===== config.mk =====
export PLATFORM = asap7
export DESIGN_NAME = interrupt_controller
export DESIGN_NICKNAME = d
export VERILOG_FILES = /design/src/rtl/interrupt_controller.sv
export SDC_FILE = /design/constraint.sdc
export NUM_CORES = 1
export LEC_CHECK = 0
export BUFFER_PORTS_ARGS = -buffer_cell BUFx2_ASAP7_75t_R
export CORE_MARGIN = 1.5
export CORE_UTILIZATION = 52
export CORNER = WC
export CTS_CLUSTER_SIZE = 40
export DETAILED_ROUTE_END_ITERATION = 10
export PLACE_DENSITY = 0.87
export SLEW_MARGIN = 20
export SYNTH_ARGS = -nofsm -noshare
export SYNTH_HDL_FRONTEND = slang
export SYNTH_SLANG_ARGS = --single-unit

===== constraint.sdc =====
# times in ps, capacitances in fF
create_clock -name clk -period 1130 [get_ports clk]
set_input_delay 226 -clock clk [delete_from_list [all_inputs] [get_ports clk]]
set_output_delay 226 -clock clk [all_outputs]
set_load 1 [all_outputs]

===== src/rtl/interrupt_controller.sv =====
// Interrupt controller: edge-latched request flags (IF), enables (IE), master enable (IME)
// with the one-instruction EI delay, priority encoding, vector generation and HALT wake.
module interrupt_controller #(
    parameter int unsigned NUM_IRQ       = 5,
    parameter logic [15:0] VECTOR_BASE   = 16'h0040,
    parameter int unsigned VECTOR_STRIDE = 8,
    parameter logic [15:0] IF_ADDR       = 16'hFF0F,
    parameter logic [15:0] IE_ADDR       = 16'hFFFF
) (
    input  logic               clk,
    input  logic               rst,
    input  logic [NUM_IRQ-1:0] irq_in,
    input  logic [15:0]        addr,
    input  logic [7:0]         wdata,
    input  logic               we,
    input  logic               re,
    output logic [7:0]         rdata,
    output logic               rdata_en,
    input  logic               ei,
    input  logic               di,
    input  logic               reti,
    input  logic               instr_done,
    output logic               irq_req,
    output logic [2:0]         irq_id,
    output logic [15:0]        irq_vector,
    input  logic               irq_ack,
    output logic               wake
);

    logic [NUM_IRQ-1:0] r_if;
    logic [NUM_IRQ-1:0] r_irq_prev;
    logic [7:0]         r_ie;
    logic               r_ime;
    logic               r_ei_pend;

    logic [NUM_IRQ-1:0] w_if_d;
    logic [7:0]         w_ie_d;
    logic               w_ime_d;
    logic               w_ei_pend_d;
    logic [NUM_IRQ-1:0] w_edge;
    logic [NUM_IRQ-1:0] w_pending;
    logic [2:0]         w_id;
    logic               w_any;
    logic               w_req;
    logic               w_ack_act;
    logic               w_hit_if;
    logic               w_hit_ie;
    logic [7:0]         w_if_rd;
    logic [15:0]        w_vector;

    assign w_edge    = irq_in & ~r_irq_prev;
    assign w_pending = r_if & r_ie[NUM_IRQ-1:0];
    assign w_any     = |w_pending;
    assign w_req     = r_ime & w_any;
    assign w_ack_act = irq_ack & w_req;
    assign w_hit_if  = (addr == IF_ADDR);
    assign w_hit_ie  = (addr == IE_ADDR);
    assign w_vector  = VECTOR_BASE + 16'(VECTOR_STRIDE * 32'(w_id));

    // Lowest set index wins; scanning downward leaves it as the final assignment.
    always_comb begin
        w_id = 3'd0;
        for (int i = NUM_IRQ - 1; i >= 0; i--) begin
            if (w_pending[i]) begin
                w_id = 3'(i);
            end
        end
    end

    // Unimplemented IF bits read as 1.
    always_comb begin
        w_if_rd              = 8'hFF;
        w_if_rd[NUM_IRQ-1:0] = r_if;
    end

    // IF next state: ack clear, then bus write, then edge set (highest priority applied last).
    always_comb begin
        w_if_d = r_if;
        for (int i = 0; i < NUM_IRQ; i++) begin
            if (w_ack_act && (w_id == 3'(i))) begin
                w_if_d[i] = 1'b0;
            end
        end
        if (we && w_hit_if) begin
            w_if_d = wdata[NUM_IRQ-1:0];
        end
        w_if_d = w_if_d | w_edge;
    end

    always_comb begin
        w_ie_d = r_ie;
        if (we && w_hit_ie) begin
            w_ie_d = wdata;
        end
    end

    // IME: later assignments take precedence, so di is applied last.
    always_comb begin
        w_ime_d     = r_ime;
        w_ei_pend_d = r_ei_pend;
        if (r_ei_pend && instr_done) begin
            w_ime_d     = 1'b1;
            w_ei_pend_d = 1'b0;
        end
        if (ei && !r_ime) begin
            w_ei_pend_d = 1'b1;
        end
        if (reti) begin
            w_ime_d = 1'b1;
        end
        if (w_ack_act) begin
            w_ime_d     = 1'b0;
            w_ei_pend_d = 1'b0;
        end
        if (di) begin
            w_ime_d     = 1'b0;
            w_ei_pend_d = 1'b0;
        end
    end

    always_ff @(posedge clk) begin
        if (rst) begin
            r_if       <= '0;
            r_ie       <= 8'h00;
            r_ime      <= 1'b0;
            r_ei_pend  <= 1'b0;
            r_irq_prev <= irq_in;
        end else begin
            r_if       <= w_if_d;
            r_ie       <= w_ie_d;
            r_ime      <= w_ime_d;
            r_ei_pend  <= w_ei_pend_d;
            r_irq_prev <= irq_in;
        end
    end

    always_comb begin
        rdata_en   = 1'b0;
        rdata      = 8'h00;
        irq_req    = 1'b0;
        irq_id     = 3'd0;
        irq_vector = 16'h0000;
        wake       = 1'b0;
        if (!rst) begin
            rdata_en   = re & (w_hit_if | w_hit_ie);
            irq_req    = w_req;
            irq_id     = w_id;
            irq_vector = w_vector;
            wake       = w_any;
            if (rdata_en) begin
                rdata = w_hit_if ? w_if_rd : r_ie;
            end
        end
    end

endmodule

==> reports/qor.yml, run 1 <==
flow_run:
  maxCapViolCount: 0
power_and_ir_drop:
  leakagePower_nw: 278
  cellPowerDensity_mw_per_mm2: 1390
  seq_power_share: 0.564
  ir_drop_mv: 0.503
  clkPwrFrac: 0.278
  switching_power_mw: 0.00760
  p_sw_frac: 0.250
  internal-power_mw: 0.0226
  power_frac_comb: 0.158
global_route:
  grt_pass1_wl_um: 660
  grtUsageTotal: 0.0630
  grt_pass1_vias: 1469
  grt_max_degree: 20
  grt-ovfl-total: 0
timing:
  skew_ps: 6.48
  slew_headroom: 0.439
  slew_viol_final: 0
  setup_violations: 0
  fmax_mhz: 1320
  setup-tns-final_ps: 0
  holdWs_ps: 98.3
  finalWorstSetupSlack_ps: 370
  hold_viol: 0
  worstMarginPinSlew_ps: 180
  finalCritPeriodShare: 0.672
  grt_setup_unrepaired: "false"
  fin_crit_ps: 760
min_path:
  min_path_type: "flip-flop to flip-flop"
  whs_endpoint: "r_ei_pend$_SDFFE_PP0P_"
  holdPathStages: 2
  min_from: "r_ime$_SDFFE_PP0P_"
clock_tree:
  clock-sinks: 20
  post_cts_resized: 0
  postCtsSetupBuffers: 0
  cts_tree: "done"
  cts_made_buffers: 3
  htreeDepth: 1
  ctsLongestPathBuffers: 2
  insertion_delay_ps: 69
  clockRootBuffer: "BUFx2"
  path_clk_slew_ps: 53
  ctsHoldBuffers: 0
worst_setup_path:
  start_kind: "input port"
  slowest_stage: "AND4x1"
  critical_path_class: "input port to output pin"
  r2r-end: "r_if[4]$_SDFF_PP0_"
  required_ps: 904
  rrSetupSlack_ps: 770
  cpPeakStageDelay_ps: 78
  critPathLaunch: "addr[5]"
  crit_buf_inv: 2
  crit_chain: "BUFx2, OR2x2, NOR3x2, OA21x2, AND4x1, OA211x2, BUFx2"
  arrival_ps: 534
  ff2ff_path_depth: 5
  reg2reg_from: "r_ie[1]$_SDFFE_PP0P_"
  cp_common_cell: "BUFx2"
  cp_top_family: "simple AND/OR/NAND/NOR gates"
  crit_path_end_kind: "output pin"
  cp_max_fo: 10
floorplan:
  start_util: 0.553
  die-area_um2: 81.3
  placement_rows: 21
  pin_count: 68
  dieHeight_um: 9.01
  coreArea_um2: 34.0
  die_w_um: 9.01
routing:
  viasPerCell: 6.26
  wl_per_cell_um: 1.79
  drt_iter0_drc: 50
  vias: 1466
  drc: 0
  wl_um: 418
  ant_nets: 0
  firstDrtPassIters: 2
status:
  status: "completed"
yosys:
  synth_cell_type_count: 24
  ys.warnings.count: 1
  synth_area_per_cell_um2: 0.122
  netlist_area_um2: 18.8
  ys.flop_type: "DFFHQNx1"
  ys_async_sr_fraction: 0
  synth-seq-cells: 20
  synth_cells: 154
  ys_seq_area_frac: 0.310
final_layout:
  num-fill-cells: 178
  finalCoreUtilization: 0.647
  drive_above_1_share: 0.510
  multiInputGateArea_um2: 9.35
  nNetsFinal: 231
  syn_to_final_growth_pct: 16.8
  seq_area_um2: 5.83
  num_antenna_cells: 0
placed_design:
  dp_hpwl_um: 362
  gp_congestion: 0.547
  pre_cts_ws_ps: 368
  place.port_buffers: 55
-- power by group through the flow --
stage	Clock, mW	Combinational [mW]	Sequential (mW)
floorplan	0	0.00298	0.0178
CTS	0.00850	0.00477	0.0172
finish	0.00847	0.00481	0.0172
detailed placement	0	0.00475	0.0179
global route	0.00896	0.00508	0.0172
global placement	0	0.00468	0.0178
-- tightest hold or removal path, cell delays in order, from the launching register on --
cell and delay, ps:
DFFHQNx1 92, AOI22x1 22, AOI211x1 13
-- metal layers --
metal / wire (µm) / vias to the layer above / global-route usage
M1: - / 585 / -
M2: 148 / 743 / 0.126
M3: 179 / 112 / 0.119
M4: 67 / 26 / 0.0455
M5: 23 / 0 / 0.0198
M6: 0 / 0 / 0
M7: 0 / - / 0
-- cell type report --
cell class,count,share of cell area
Inverter,16,0.0319
Clock buffer,4,0.0153
Sequential cell,20,0.265
Timing Repair Buffer,55,0.182
Multi-Input combinational cell,85,0.425
Tie cell,12,0.0239
Tap cell,42,0.0557
-- state kept, by name, indices dropped and copies added, names as in the netlist --
register,count
r_ei_pend,1
r_ie,8
r_if,5
r_ime,1
r_irq_prev,5
-- cells in the mapped netlist (3+ instances only) --
cell type / count / area [µm²]
AO21x1: 7 / 0.612
INVx1: 16 / 0.700
OA21x2: 9 / 0.919
NAND2x1: 11 / 0.962
OR2x2: 4 / 0.350
AO32x1: 5 / 0.583
AND3x1: 4 / 0.350
BUFx6f: 7 / 1.02
BUFx2: 22 / 1.60
BUFx3: 3 / 0.262
AND2x2: 4 / 0.350
AND4x1: 8 / 0.816
OA211x2: 18 / 2.10
DFFHQNx1: 20 / 5.83
-- cells in the final DEF (no fill, tap or decap), drive strengths merged --
cell / synthesis / final
NAND2: 11 / 11
AOI221: 2 / 2
INV: 16 / 16
NOR3: 1 / 1
OAI21: 2 / 2
OA21: 9 / 9
DFFHQN: 20 / 20
AOI211: 2 / 2
BUF: 32 / 59
AOI22: 1 / 1
OR2: 4 / 4
AO32: 5 / 5
OA211: 18 / 18
AND4: 10 / 10
NOR2: 2 / 2
AO21: 7 / 7
TIELO: 1 / 12
AND3: 4 / 4
NAND3: 2 / 2
OA22: 1 / 1
AND2: 4 / 4
-- kinds of logic (layout without fill, tap and decap cells) --
logic type | after synthesis | after routing | synth area share
other | 1 | 12 | 0.00233
AO/OA/AOI/OAI | 47 | 47 | 0.292
buffers and inverters | 48 | 75 | 0.191
flip-flops | 20 | 20 | 0.310
AND/OR/NAND/NOR | 38 | 38 | 0.205
-- how the worst max path moves through the flow --
stage                          end  slack, ps  cells past startpoint
after floorplan           rdata[0]        420                      7
after global placement    rdata[4]        375                      7
after detailed placement  rdata[4]        368                      7
after CTS                 rdata[4]        368                      7
after global routing      rdata[3]        355                      5
final                     rdata[3]        370                      7
-- through the flow --
| step | std cells | power (mW) | instance area, µm² |
|---|---|---|---|
| after floorplan | 165 | 0.0208 | 19.3 |
| after global placement | 230 | 0.0225 | 21.6 |
| after detailed placement | 230 | 0.0226 | 21.6 |
| after CTS | 234 | 0.0304 | 22.0 |
| after global routing | 234 | 0.0313 | 22.0 |
| final | 234 | 0.0305 | 22.0 |
Note: power is estimated with default switching activity, not from simulation.
==> inputs of run 2 (changes only) <==
CORE_UTILIZATION = 48   (was 52)
PLACE_DENSITY = 0.81   (was 0.87)
clock period = 800 ps   (was 1130 ps; I/O delays follow)
==> reports/qor.yml, run 2 (same netlist as run 1, synthesis figures left out) <==
timing:
  setup_violations: 0
  worstMarginPinSlew_ps: 133
  fmax_mhz: 1580
  grt_setup_unrepaired: "false"
  setup-tns-final_ps: 0
  slew_headroom: 0.583
  finalCritPeriodShare: 0.789
  slew_viol_final: 0
  fin_crit_ps: 631
  skew_ps: 6.52
  hold_viol: 0
worst_setup_path:
  ff2ff_path_depth: 5
  crit_chain: "BUFx2, OR2x2, NOR3x2, OA21x2, AND4x1, OA211x2, BUFx2"
  crit_buf_inv: 2
  slowest_stage: "AND4x1"
  start_kind: "input port"
  required_ps: 640
  rrSetupSlack_ps: 445
  critical_path_class: "input port to output pin"
  cp_common_cell: "BUFx2"
  cp_top_family: "simple AND/OR/NAND/NOR gates"
  r2r-end: "r_if[4]$_SDFF_PP0_"
  cp_max_fo: 10
  arrival_ps: 471
  crit_path_end_kind: "output pin"
  cpPeakStageDelay_ps: 78
  reg2reg_from: "r_ie[1]$_SDFFE_PP0P_"
power_and_ir_drop:
  leakagePower_nw: 279
  cellPowerDensity_mw_per_mm2: 1940
  ir_drop_mv: 0.832
final_layout:
  top_register: "r_ie"
  fin_area_um2: 22.1
  finalCoreUtilization: 0.599
  syn_to_final_growth_pct: 17.5
  largest_register_ffs: 8
  num_antenna_cells: 0
  top_regs: "r_ie: 8 flops, r_if: 5 flops, r_irq_prev: 5 flops"
  seq_area_um2: 5.83
  drive_above_1_share: 0.513
  num-fill-cells: 205
  nNetsFinal: 232
  final_common_cell: "BUFx2"
  multiInputGateArea_um2: 9.35
  layout_common_cells: "BUFx2, DFFHQNx1, OA211x2, INVx1, TIELOx1"
routing:
  viasPerCell: 6.36
  wl_um: 433
  wl_per_cell_um: 1.83
  drt_iter0_drc: 21
  vias: 1508
  firstDrtPassIters: 3
  ant_nets: 0
  drc: 0
placed_design:
  dp_hpwl_um: 365
  gp_congestion: 0.520
  placedInstanceArea_um2: 21.8
  place.port_buffers: 55
floorplan:
  placement_rows: 22
  start_util: 0.510
  die_w_um: 9.26
  dieHeight_um: 9.26
  pin_count: 68
  coreArea_um2: 36.9
  die-area_um2: 85.7
global_route:
  grt_pass1_wl_um: 676
  grt_pass1_vias: 1474
  grt_max_degree: 19
  grt-ovfl-total: 0
  grtUsageTotal: 0.0593
clock_tree:
  post_cts_resized: 0
  ctsHoldBuffers: 0
  htreeDepth: 1
  clockRootBuffer: "BUFx2"
  ctsLongestPathBuffers: 2
  postCtsSetupBuffers: 0
  cts_made_buffers: 3
  cts_tree: "done"
  clock-sinks: 20
  insertion_delay_ps: 69
  path_clk_slew_ps: 54
status:
  status: "completed"
flow_run:
  maxCapViolCount: 0
min_path:
  min_from: "irq_in[4]"
  min_path_type: "input port to flip-flop"
  holdPathStages: 1
  whs_endpoint: "r_irq_prev[4]$_DFF_P_"
run 2: cell types whose count changed in the layout (fill, tap and decap cells not counted):
cell   change
BUFx2      +1
run 2: routing by layer:
| layer | part of all wire | vias to the layer above | wire length, µm | track usage |
|---|---|---|---|---|
| M7 | 0 | - | 0 | 0 |
| M3 | 0.40 | 115 | 175 | 0.105 |
| M1 | - | 587 | - | - |
| M6 | 0 | 2 | 0 | 0 |
| M4 | 0.14 | 42 | 59 | 0.0338 |
| M5 | 0.095 | 4 | 41 | 0.0355 |
| M2 | 0.36 | 758 | 156 | 0.119 |
run 2: per-stage QoR:
step,setup slack [ps],instances,hold slack (ps),power [mW]
3_3_place_gp,170,233,98.5,0.0318
5_1_grt,155,237,82.1,0.0442
4_1_cts,163,237,86.4,0.0430
3_5_place_dp,163,233,99.0,0.0319
2_1_floorplan,222,165,94.8,0.0292
6_report,169,237,86.6,0.0429
run 2: worst max-delay path by stage:
stage	to	slack [ps]	start	depth (start not counted)
2_1_floorplan	rdata[0]	222	addr[5]	7
3_3_place_gp	rdata[4]	170	addr[5]	7
3_5_place_dp	rdata[4]	163	addr[5]	7
4_1_cts	rdata[4]	163	addr[5]	7
5_1_grt	rdata[4]	155	addr[5]	7
6_report	rdata[4]	169	addr[5]	7
run 2: final cells by class:
class	instances	share of cell area
timing repair buffer	56	0.185
multi-input combinational	85	0.423
tie	12	0.0237
clock buffer	4	0.0152
sequential	20	0.264
tap	44	0.0580
inverter	16	0.0317
run 2: report_power, final:
group | switching (mW) | internal [mW]
combinational | 0.00312 | 0.00346
sequential | 0.000495 | 0.0237
clock | 0.00704 | 0.00479
